`src/rtl/io_input_conditioner.sv`:
```
// Input conditioning for push-buttons and slide switches: polarity normalization,
// multi-flop synchronization, per-bit debounce, and key press/release/event tracking.
module io_input_conditioner #(
    parameter int DEBOUNCE_CYCLES = 50000,
    parameter int SYNC_STAGES     = 2,
    parameter bit KEY_ACTIVE_LOW  = 1'b1
) (
    input  logic        clk,
    input  logic        rst_n,
    input  logic [3:0]  raw_key,
    input  logic [9:0]  raw_sw,
    input  logic [3:0]  key_event_clear,
    output logic [13:0] io_input_bus,
    output logic [3:0]  key_pressed,
    output logic [3:0]  key_released,
    output logic [3:0]  key_event
);

    localparam int NB = 14;
    localparam int NK = 4;
    localparam int CW = $clog2(DEBOUNCE_CYCLES + 1);
    localparam logic [CW-1:0] CNT_LAST = CW'(DEBOUNCE_CYCLES - 1);

    logic [NB-1:0]                  norm_s;
    logic [NB-1:0]                  sync_out_s;
    logic [SYNC_STAGES-1:0][NB-1:0] sync_q;
    logic [SYNC_STAGES-1:0][NB-1:0] sync_d;
    logic [NB-1:0]                  stable_q;
    logic [NB-1:0]                  stable_d;
    logic [NB-1:0][CW-1:0]          cnt_q;
    logic [NB-1:0][CW-1:0]          cnt_d;
    logic [NK-1:0]                  pressed_q;
    logic [NK-1:0]                  pressed_d;
    logic [NK-1:0]                  released_q;
    logic [NK-1:0]                  released_d;
    logic [NK-1:0]                  event_q;
    logic [NK-1:0]                  event_d;

    // Normalize key polarity ahead of the synchronizers so a pressed key reads 1
    always_comb begin
        norm_s = '0;
        if (KEY_ACTIVE_LOW) begin
            norm_s = {~raw_key, raw_sw};
        end else begin
            norm_s = {raw_key, raw_sw};
        end
    end

    // Synchronizer shift chain next state
    always_comb begin
        sync_d    = sync_q;
        sync_d[0] = norm_s;
        for (int s = 1; s < SYNC_STAGES; s++) begin
            sync_d[s] = sync_q[s-1];
        end
    end

    assign sync_out_s = sync_q[SYNC_STAGES-1];

    // Per-bit debounce: count consecutive disagreeing cycles, accept on the last one
    always_comb begin
        stable_d = stable_q;
        cnt_d    = cnt_q;
        for (int i = 0; i < NB; i++) begin
            if (sync_out_s[i] == stable_q[i]) begin
                cnt_d[i] = '0;
            end else if (cnt_q[i] == CNT_LAST) begin
                stable_d[i] = sync_out_s[i];
                cnt_d[i]    = '0;
            end else begin
                cnt_d[i] = cnt_q[i] + CW'(1);
            end
        end
    end

    // Key edge pulses line up with the stable update; sticky flags give set priority
    always_comb begin
        pressed_d  = stable_d[NB-1 -: NK] & ~stable_q[NB-1 -: NK];
        released_d = ~stable_d[NB-1 -: NK] & stable_q[NB-1 -: NK];
        event_d    = (event_q & ~key_event_clear) | pressed_q;
    end

    // State registers with synchronous active-low reset
    always_ff @(posedge clk) begin
        if (!rst_n) begin
            sync_q     <= '0;
            stable_q   <= '0;
            cnt_q      <= '0;
            pressed_q  <= '0;
            released_q <= '0;
            event_q    <= '0;
        end else begin
            sync_q     <= sync_d;
            stable_q   <= stable_d;
            cnt_q      <= cnt_d;
            pressed_q  <= pressed_d;
            released_q <= released_d;
            event_q    <= event_d;
        end
    end

    assign io_input_bus = stable_q;
    assign key_pressed  = pressed_q;
    assign key_released = released_q;
    assign key_event    = event_q;

endmodule

```
`config.mk`:
```
export PLATFORM = ihp-sg13g2
export DESIGN_NAME = io_input_conditioner
export DESIGN_NICKNAME = d
export VERILOG_FILES = /design/src/rtl/io_input_conditioner.sv
export SDC_FILE = /design/constraint.sdc
export NUM_CORES = 1
export LEC_CHECK = 0
export BUFFER_PORTS_ARGS = -buffer_cell sg13g2_buf_4
export CORE_UTILIZATION = 45
export CTS_CLUSTER_DIAMETER = 200
export DETAILED_ROUTE_END_ITERATION = 10
export PLACE_DENSITY = 0.61
export SYNTH_ARGS = -nofsm -noshare
export SYNTH_HDL_FRONTEND = slang
export SYNTH_SLANG_ARGS = --single-unit
export TNS_END_PERCENT = 1
```
`constraint.sdc`:
```
create_clock -name clk -period 1.2 [get_ports clk]
set_input_delay 0.12 -clock clk [delete_from_list [all_inputs] [get_ports clk]]
set_output_delay 0.12 -clock clk [all_outputs]
set_load 0.01 [all_outputs]
```
== Word level (Yosys, flattened, before mapping) ==
Index checks and enable logic that the tools add are counted.
Storage, ports and cells
  word-level logic and storage cells: 123
  flip-flop bits (word level): 278
  bits of input ports: 20
  output and inout port bits: 26
Operators by class
  muxes and demuxes: 8
  bitwise gates (word level): 19
  reduce and logical (&&, ||, !) cells: 24
  equality and inequality tests: 28
  add/sub/neg operators: 14
Operators with widths (count)
  $add A16 B1 Y16 const B: 14
  $eq A16 B16 Y1 const B: 14
  $reduce_or A3 Y1: 14
  $reduce_and A2 Y1: 10
  $not A4 Y4: 4
  $eq A1 B1 Y1: 14
  $and A4 B4 Y4: 3
  $not A1 Y1: 11
  $mux W1: 8
  $or A4 B4 Y4: 1

== Depth between registers and ports, before layout ==
Gate-level depths: netlist of run 1.
  depth in word-level cells: 5
  depth in mapped cells: 9
  mapped depth without buffers: 4

== Least setup slack after synthesis of run 1 ==
Ideal clock, no wire load.
  path type: register -> register
  start: register cnt_q[160] (netlist name)
  end: register cnt_q[171] (netlist name)
  path slack: 0.055 ns
  arrival time: 1.025 ns
  stages on the path, launching flop included: 9
  buffers on the path: 4
  clock period less this slack: 1.145 ns
  data required time: 1.081 ns
  setup time: 0.119 ns
  cell sequence: dfrbpq_1 buf_8 and4_1 buf_8 nand4_1 o21ai_1 buf_4 buf_16 nor2_2
Between the ends
  word-level cells in the longest chain between the ends: 2
  elaborated cells between the ends (all ways): 3
  those cells by class: add/sub (1); eq/ne (1); reduce/logical (1)
Ends and longest elaborated chain
  start: declaration: RTL line 30  | logic [NB-1:0][CW-1:0] cnt_q;
  start signal: assignment: RTL line 95  | cnt_q <= cnt_d;
  parallel branches: the longest is 2 deep, another holds $add A16 B1 Y16
Parallel ways; which one is timed is not known.
A chain may end at the register's enable or synchronous reset.

== Final worst setup path of run 1 ==
  start: register cnt_q[83] (netlist name)
  end: register cnt_q[91] (netlist name)
Same word-level chain as after synthesis.

==> metrics, run 1 <==
CP max stage delay=about 0.21 ns; clock sink total=278; GRT overflow=0; share of the synthesized area in the top cell type=54.3%; count leader, synth=dfrbpq_1; CTS tree=done; Critical Path Source Type=flop; Die W=about 270 um; Synth Flop Type=dfrbpq_1; Tot Pwr=about 21 mW; IO buf count=45; largest net degree at the start of global routing=9; die area=between 0.07 and 0.08 mm2; GPL Wtd Cong=between 0.4 and 0.5; initial antenna violation count=0; largest vdd supply drop=about 12 mV; RSZ-0062 raised after global routing=true; first-pass GRT wire length=between 50000 and 60000 um; Worst Setup Path Type=flop to flop; final worst setup slack=slightly below 0.06 ns; Synth Instances=1446; Initial DRT Pass Iterations=4; Worst-Skew Late Latency=roughly 0.30 ns; register area share after synthesis=54.3%; top cells by area, synth=dfrbpq_1 54%, xnor2_1 8.8%, nor2_1 7.3%, xor2_1 3.2%, nand4_1 3.2%; Power Density=701 mW/mm2; Post-Syn Area=0.0251 mm2; CTS H-tree depth=3; total leakage power=~1700 nW; residual DRC count=0; io pins=between 40 and 50; CP Capture Type=flop; number of routed nets with antenna violations=0; Die Y-Extent=~270 um; vias in the first global route=between 9k and 10k; Worst Path Buf+Inv=2; routed vias=approximately 9.6k; Least-Margin Pin Slew=around 0.35 ns; share of layout cells above drive strength 1=under 10%; Final Max Slew Viols=0; crit-path max FO=8; Final period util=~95%; dpl ws=-0.0135 ns; Sequential Area=~0.014 mm2; Wirelength per Cell=about 18 um; Area Growth Syn to Fin=19.5%; Synth Warn #=1; Post-DP Area=about 0.028 mm2; Detailed Place HPWL=between 20000 and 25000 um; Multi-input gate area=about 0.01 mm2; critical path data required time=approximately 1.4 ns; Hold WS=about 0.047 ns; delay-heaviest family, CP=simple AND/OR/NAND/NOR gates; status=finished clean; crit path cell chain=nand4_1, buf_2, buf_2, nor4_1, xnor2_1, nor2_1; slew margin rel.=between 80 and 90%; clock buffer count from CTS=between 40 and 50; worst-case clock buffer depth=3; CTS clk-pin slew, worst paths=0.02 ns; Diodes inserted=0; flop and latch count out of synthesis=278; overall routing resource usage=a little under 6%; num tapcells=0; Distinct cells, synth=31; Critical Path AT=roughly 1.3 ns; Fillers=3031; Hold Crit Class=primary input to flop; Setup Skew=0.00937 ns; total wire length=between 30000 and 40000 um; final hold violation count=0; CP most frequent cell=buf_2; slowest CP cell=nor4_1; top cells by count, synth=278 x dfrbpq_1, 253 x nor2_1, 152 x xnor2_1, 75 x inv_1; max-fanout violation count=0; minimum clock period=~1.1 ns; final instance area=0.0300 mm2; Initial DRC Count=380; nets@finish=roughly 1.9k; final setup violation count=0; post-synth top area cell=dfrbpq_1; Final Core Density=between 50% and 60%; f_max=about 880 MHz; Core ar.=0.0552 mm2; post-DR vias/cell=around 5.2; Initial Util=between 40% and 50%; # Max-Cap Violations=0; CTS root buf=buf_8; row count=62; Synth Area per Inst=between 15 and 20 um2
where the power goes:
| group | total [mW] | switching, mW | internal [mW] |
|---|---|---|---|
| clock | 8.08 | 2.71 | 5.38 |
| combinational | 0.310 | 0.195 | 0.115 |
| sequential | 12.6 | 0.0204 | 12.6 |
cell type report:
class,count,share of cell area [%]
clock buffer,49,6.76
clock inverter,1,0.0242
timing repair buffer,169,6.05
inverter,75,1.36
sequential,278,45.4
tie,278,6.73
multi-input combinational,986,33.7
routing by layer:
layer   track usage [%]  vias to the layer above  wire length [um]
Metal3             9.54                       74             14100
Metal5                0                        -                 3
Metal4                0                        2               198
Metal2             14.7                     4043             18400
Metal1                -                     5493                 -
sequential cells by signal (all words and copies together), names as in the netlist:
register / flops
key_event: 4
sync_out_s: 14
sync_d: 14
cnt_q: 224
key_released: 4
io_input_bus: 14
key_pressed: 4
final timing paths:
path                    startpoint                        to  slack, ns  depth (start not counted)
min             key_event_clear[2]   key_event[2]$_SDFF_PN0_       0.05                          4
max           cnt_q[83]$_SDFF_PP0_      cnt_q[91]$_SDFF_PP0_       0.06                          6
min reg2reg  sync_d[23]$_SDFF_PN0_  sync_out_s[9]$_SDFF_PN0_       0.26                          1
max reg2reg   cnt_q[83]$_SDFF_PP0_      cnt_q[91]$_SDFF_PP0_       0.06                          6
cells in the final DEF, fill, tap and decap left out, types with 2 or more instances in the layout:
| cell | Yosys | final |
|---|---|---|
| buf_2 | 32 | 25 |
| nand4_1 | 73 | 73 |
| xnor2_1 | 152 | 152 |
| buf_1 | 58 | 76 |
| nor4_1 | 68 | 61 |
| nand2_1 | 73 | 73 |
| nor2_1 | 253 | 253 |
| a21o_1 | 11 | 11 |
| tiehi | 1 | 278 |
| nor4_2 | 3 | 10 |
| dfrbpq_2 | 0 | 2 |
| nand3_1 | 63 | 63 |
| nand2b_1 | 13 | 13 |
| dfrbpq_1 | 278 | 276 |
| or2_1 | 14 | 14 |
| and4_1 | 10 | 10 |
| xor2_1 | 55 | 55 |
| buf_4 | 7 | 49 |
| buf_8 | 8 | 11 |
| nor2_2 | 10 | 10 |
| dlygate4sd3_1 | 0 | 17 |
| buf_16 | 1 | 40 |
| nor2b_1 | 10 | 10 |
| or3_1 | 10 | 10 |
| and2_1 | 47 | 47 |
| nor3_1 | 41 | 41 |
| a21oi_1 | 34 | 34 |
| o21ai_1 | 28 | 28 |
| inv_1 | 75 | 75 |
| or4_1 | 15 | 15 |
through the flow:
stage / cells / setup TNS (ns)
2_1_floorplan: 1723 / 0
3_3_place_gp: 1766 / 0
3_5_place_dp: 1766 / -0.0800
4_1_cts: 1835 / 0
5_1_grt: 1836 / -0.0677
6_report: 1836 / 0
cells by family after synthesis:
logic type | count (synthesis) | share of synthesized area, %
and+or+nand+nor | 705 | 25.1
DFF | 278 | 54.3
other | 1 | 0.0289
AOI/OAI and AO/OA | 73 | 2.80
muxes | 1 | 0.0723
buffers and inverters | 181 | 5.80
xor gates and xnor gates | 207 | 12.0
worst min-delay path, stage by stage:
cell	delay, ns
buf_4	0.06
inv_1	0.03
a21oi_1	0.07
nor2_1	0.03
repair_timing:
item | CTS | global route
pin swaps | 1 | 8
hold endpoints to repair | 16 | 0
hold buffers | 17 | 0
endpoints found under the setup margin | 7 | 85
gates resized for setup | 0 | 27
setup buffers | 2 | 1
Power figures use the tool's default switching activity.
==> run 2, diff against run 1 <==
--- a/config.mk
+++ b/config.mk
@@ -10,6 +10,7 @@
 export CTS_CLUSTER_DIAMETER = 200
 export DETAILED_ROUTE_END_ITERATION = 10
 export PLACE_DENSITY = 0.61
+export RECOVER_POWER = 25
 export SYNTH_ARGS = -nofsm -noshare
 export SYNTH_HDL_FRONTEND = slang
 export SYNTH_SLANG_ARGS = --single-unit
==> run 2 against run 1 <==
Effect of this change:
- hold slack lost 0.0014 ns
- core utilization shrank 0.15 points
- sequential cell count is the same
- critical path type unchanged
- critical endpoint unchanged
- sequential share of layout area grew 0.13 points
- sequential power is essentially flat
- register-to-register slack is essentially flat
- die area is the same
- combinational power is essentially flat
- first-iteration DRC count grew 3.7%
- setup slack is essentially flat
- total power is essentially flat
==> metrics, run 2 (synthesized netlist as in run 1, its figures left out) <==
status=finished clean; Worst-Skew Late Latency=0.30 ns; Hold Crit Class=primary input to flop; slowest CP cell=nor4_1; IO buf count=45; GPL Wtd Cong=0.487; Fillers=around 3.0k; Least-Margin Pin Slew=0.357 ns; CTS root buf=buf_8; final instance area=roughly 0.030 mm2; CTS tree=done; initial antenna violation count=0; Detailed Place HPWL=between 20000 and 25000 um; Initial DRC Count=just under 400; critical path data required time=~1.4 ns; CP most frequent cell=buf_2; GRT overflow=0; Die Y-Extent=271 um; max-fanout violation count=0; clock sink total=278; Multi-input gate area=just over 0.01 mm2; Int Power=about 18 mW; largest vdd supply drop=12.0 mV; Initial DRT Pass Iterations=4; total wire length=between 30000 and 40000 um; final hold violation count=0; io pins=between 40 and 50; commonest non-fill, non-tap cells in the layout=278 x tiehi, 276 x dfrbpq_1, 253 x nor2_1, 152 x xnor2_1, 89 x buf_1; total leakage power=1710 nW; Most flops, register=cnt_q; Setup Skew=~0.0094 ns; Wirelength per Cell=17.8 um; Fin Setup TNS=0 ns; routed vias=roughly 9.6k; CTS H-tree depth=3; Die W=about 270 um; CP Capture Type=flop; number of routed nets with antenna violations=0; slew margin rel.=a little under nine tenths; crit path cell chain=nand4_1, buf_2, buf_2, nor4_1, xnor2_1, nor2_1; Power Density=~700 mW/mm2; Worst Path Buf+Inv=2; nets@finish=roughly 1.9k; Hold WS=~0.046 ns; share of layout cells above drive strength 1=under 10%; residual DRC count=0; largest net degree at the start of global routing=9; most common cell after layout, fill and taps aside=tiehi; Critical Path Source Type=flop; max FFs per register=~220; Final period util=around 95%; post-DR vias/cell=between 5 and 6; num tapcells=0; RSZ-0062 raised after global routing=true; fin cells=1836; Initial Util=around 45%; clock share of power=38.4%; CP max stage delay=between 0.2 and 0.25 ns; Final Core Density=between 50 and 60%; Switch Pwr=2.92 mW; delay-heaviest family, CP=simple AND/OR/NAND/NOR gates; worst-case clock buffer depth=3; Tot Pwr=roughly 21 mW; die area=~0.074 mm2; clock buffer count from CTS=44; overall routing resource usage=under 10%; dpl cells=about 1.8k; minimum clock period=1.14 ns; sequential share of power=60.1%; Comb power frac=approximately 1.5%; final worst setup slack=0.0588 ns; final setup violation count=0; vias in the first global route=9994; Core ar.=0.0552 mm2; CTS clk-pin slew, worst paths=roughly 0.03 ns; Area Growth Syn to Fin=19.2%; Final Max Slew Viols=0; Critical Path AT=between 1 and 1.5 ns; Sequential Area=approximately 0.014 mm2; row count=between 60 and 70; first-pass GRT wire length=approximately 56000 um; # Max-Cap Violations=0; Sw Ratio=13.9%; f_max=~880 MHz; Post-DP Area=roughly 0.028 mm2; dpl ws=-0.0135 ns; Worst Setup Path Type=flop to flop; crit-path max FO=8; Diodes inserted=0
-- run 2: timing repair --
action	CTS	global route
pin swaps	1	8
setup buffers	2	1
endpoints found under the setup margin	7	85
endpoints found under the hold margin	16	0
resized for setup	0	27
hold buffers	17	0
-- run 2: layer usage --
metal | GRT usage (%) | share of wire [%] | routed length, um | vias up
Metal5 | 0 | 0.0092 | 3 | -
Metal4 | 0 | 0.55 | 180 | 2
Metal3 | 9.54 | 43 | 14200 | 68
Metal2 | 14.7 | 56 | 18400 | 4049
Metal1 | - | - | - | 5493
-- run 2: worst paths after layout --
| kind | from | endpoint | slack (ns) | cells past startpoint |
|---|---|---|---|---|
| max | cnt_q[83]$_SDFF_PP0_ | cnt_q[91]$_SDFF_PP0_ | 0.06 | 6 |
| min | key_event_clear[1] | key_event[1]$_SDFF_PN0_ | 0.05 | 4 |
| max reg2reg | cnt_q[83]$_SDFF_PP0_ | cnt_q[91]$_SDFF_PP0_ | 0.06 | 6 |
| min reg2reg | sync_d[23]$_SDFF_PN0_ | sync_out_s[9]$_SDFF_PN0_ | 0.26 | 1 |
-- run 2: power groups by stage --
stage	combinational [mW]	sequential (mW)	clock, mW
2_1_floorplan	0.200	12.7	0
3_5_place_dp	0.265	12.7	0
3_3_place_gp	0.264	12.7	0
6_report	0.308	12.6	8.08
5_1_grt	0.358	12.6	8.61
4_1_cts	0.301	12.6	8.28
-- run 2: worst register-to-register path: cells and delay by family (launching register included) --
kind | cells | stage delay, ns
flops | 1 | 0.19
simple gates | 3 | 0.46
buf+inv | 2 | 0.27
xor+xnor | 1 | 0.13
-- run 2: cell type report --
cell class                      count  area share [%]
Sequential cell                   278            45.5
Multi-Input combinational cell    986            33.8
Clock buffer                       49            6.78
Tie cell                          278            6.75
Timing Repair Buffer              169            5.79
Inverter                           75            1.36
Clock inverter                      1          0.0243
==> run 3, diff against run 2 <==
--- a/config.mk
+++ b/config.mk
@@ -11,6 +11,7 @@
 export DETAILED_ROUTE_END_ITERATION = 10
 export PLACE_DENSITY = 0.61
 export RECOVER_POWER = 25
+export SETUP_SLACK_MARGIN = 0.3
 export SYNTH_ARGS = -nofsm -noshare
 export SYNTH_HDL_FRONTEND = slang
 export SYNTH_SLANG_ARGS = --single-unit
==> run 3 against run 2 <==
Effect of this change:
- clock power barely moved
- sequential power barely moved
- total power barely moved
- routed wire length rose by 4.7%
- via count rose by 1.1%
- die area did not move
- critical path depth rose by 2
- final area rose by 1.9%
- highest routed layer is now Metal4
==> metrics, run 3 (synthesized netlist as in run 1, its figures left out) <==
status=finished clean; slew margin rel.=between 80 and 90%; Initial DRC Count=330; CTS clk-pin slew, worst paths=around 0.03 ns; final setup violation count=0; Worst Setup SP=cnt_q[18]$_SDFF_PP0_; final worst setup slack=about 0.11 ns; overall routing resource usage=~6%; Final Max Slew Viols=0; die area=0.0735 mm2; dpl ws=~0.017 ns; Critical Path AT=between 1 and 1.5 ns; CTS H-tree depth=3; share of layout cells above drive strength 1=a little under a tenth; CP Capture Type=flop; Initial DRT Pass Iterations=4; routed vias=roughly 10k; Worst-Skew Late Latency=between 0.3 and 0.4 ns; crit-path max FO=2; Wirelength per Cell=about 18 um; Fin Setup TNS=0 ns; Tot Pwr=roughly 21 mW; Hold WS=about 0.045 ns; clock buffer count from CTS=44; final hold violation count=0; initial antenna violation count=0; number of routed nets with antenna violations=0; Multi-input gate area=~0.01 mm2; RSZ-0062 raised after global routing=true; fin cells=1883; Initial Util=between 40% and 50%; Sequential Area=0.0137 mm2; residual DRC count=0; Area Growth Syn to Fin=21.4%; Reg2Reg Depth=8; post-DR vias/cell=~5.2; Critical Path Source Type=flop; Power Density=just under 700 mW/mm2; dpl cells=around 1.8k; GPL Wtd Cong=approximately 0.48; final instance area=about 0.030 mm2; largest net degree at the start of global routing=9; f_max=between 900 and 1000 MHz; Final period util=around nine tenths; total leakage power=around 1700 nW; # Max-Cap Violations=0; Most flops, register=cnt_q; first-pass GRT wire length=about 58000 um; nets@finish=~1.9k; largest vdd supply drop=between 30 and 40 mV; RR Endpoint=io_input_bus[1]$_SDFFE_PN0P_; Die Y-Extent=271 um; max-fanout violation count=0; Post-DP Area=~0.028 mm2; worst-case clock buffer depth=3; CTS root buf=buf_8; most common cell after layout, fill and taps aside=tiehi; beginning of the worst register-to-register path=cnt_q[18]$_SDFF_PP0_; Detailed Place HPWL=between 20000 and 25000 um; row count=between 60 and 70; Least-Margin Pin Slew=about 0.28 ns; Worst Setup Path Type=flop to flop; minimum clock period=around 1.1 ns; Setup Skew=a little under 0.009 ns; io pins=between 40 and 50; num tapcells=0; FF-to-FF setup slack=between 0.1 and 0.15 ns; clock sink total=around 280; critical path data required time=1.38 ns; Die W=271 um; commonest non-fill, non-tap cells in the layout=278 x tiehi, 258 x dfrbpq_1, 251 x nor2_1, 152 x xnor2_1, 111 x buf_1; CTS tree=done; Diodes inserted=0; end of the critical path=io_input_bus[1]$_SDFFE_PN0P_; max FFs per register=about 220; vias in the first global route=roughly 10k; Core ar.=0.0552 mm2; Hold Crit Class=primary input to flop; Final Core Density=a little under three fifths; IO buf count=45; GRT overflow=0; Fillers=between 2k and 3k; total wire length=between 30000 and 40000 um
[run 3: power by group]
group | switching, mW | internal (mW)
combinational | 0.199 | 0.114
sequential | 0.0202 | 12.6
clock | 2.69 | 5.38
total | 2.91 | 18.1
[run 3: worst min path at each step]
stage	from	endpoint	slack, ns	cells after the start
after global placement	raw_key[1]	sync_d[25]$_SDFF_PN0_	0.25	2
after detailed placement	sync_d[14]$_SDFF_PN0_	sync_out_s[0]$_SDFF_PN0_	0.25	1
final	key_event_clear[0]	key_event[0]$_SDFF_PN0_	0.05	4
after floorplan	raw_key[0]	sync_d[24]$_SDFF_PN0_	0.18	1
after CTS	key_event_clear[0]	key_event[0]$_SDFF_PN0_	0.02	4
after global routing	key_event_clear[2]	key_event[2]$_SDFF_PN0_	0.02	4
[run 3: area by class of cell]
cell class / instances / area share (%)
sequential: 278 / 44.8
tie: 278 / 6.62
timing repair buffer: 216 / 7.18
multi-input combinational: 986 / 33.4
clock buffer: 49 / 6.65
inverter: 75 / 1.34
clock inverter: 1 / 0.0238
[run 3: worst max-delay path: stages, from the launching register on]
cell and delay, ns:
dfrbpq_1 0.20, buf_8 0.09, and4_1 0.16, nand3_1 0.10, buf_1 0.09, buf_1 0.06
buf_1 0.06, o21ai_1 0.11, a21oi_1 0.09
[run 3: per-layer routing]
metal / wire length (um) / global-route usage, % / vias up
Metal1: - / - / 5600
Metal2: 19800 / 15.6 / 4051
Metal3: 14200 / 9.63 / 69
Metal4: 291 / 0.0292 / 0
Metal5: 0 / 0 / -
[run 3: repair_timing]
item	in CTS	in global routing
setup buffers	38	12
pin swaps	32	9
hold buffers	14	0
resized for setup	76	13
endpoints found under the setup margin	206	207
hold endpoints to repair	14	0
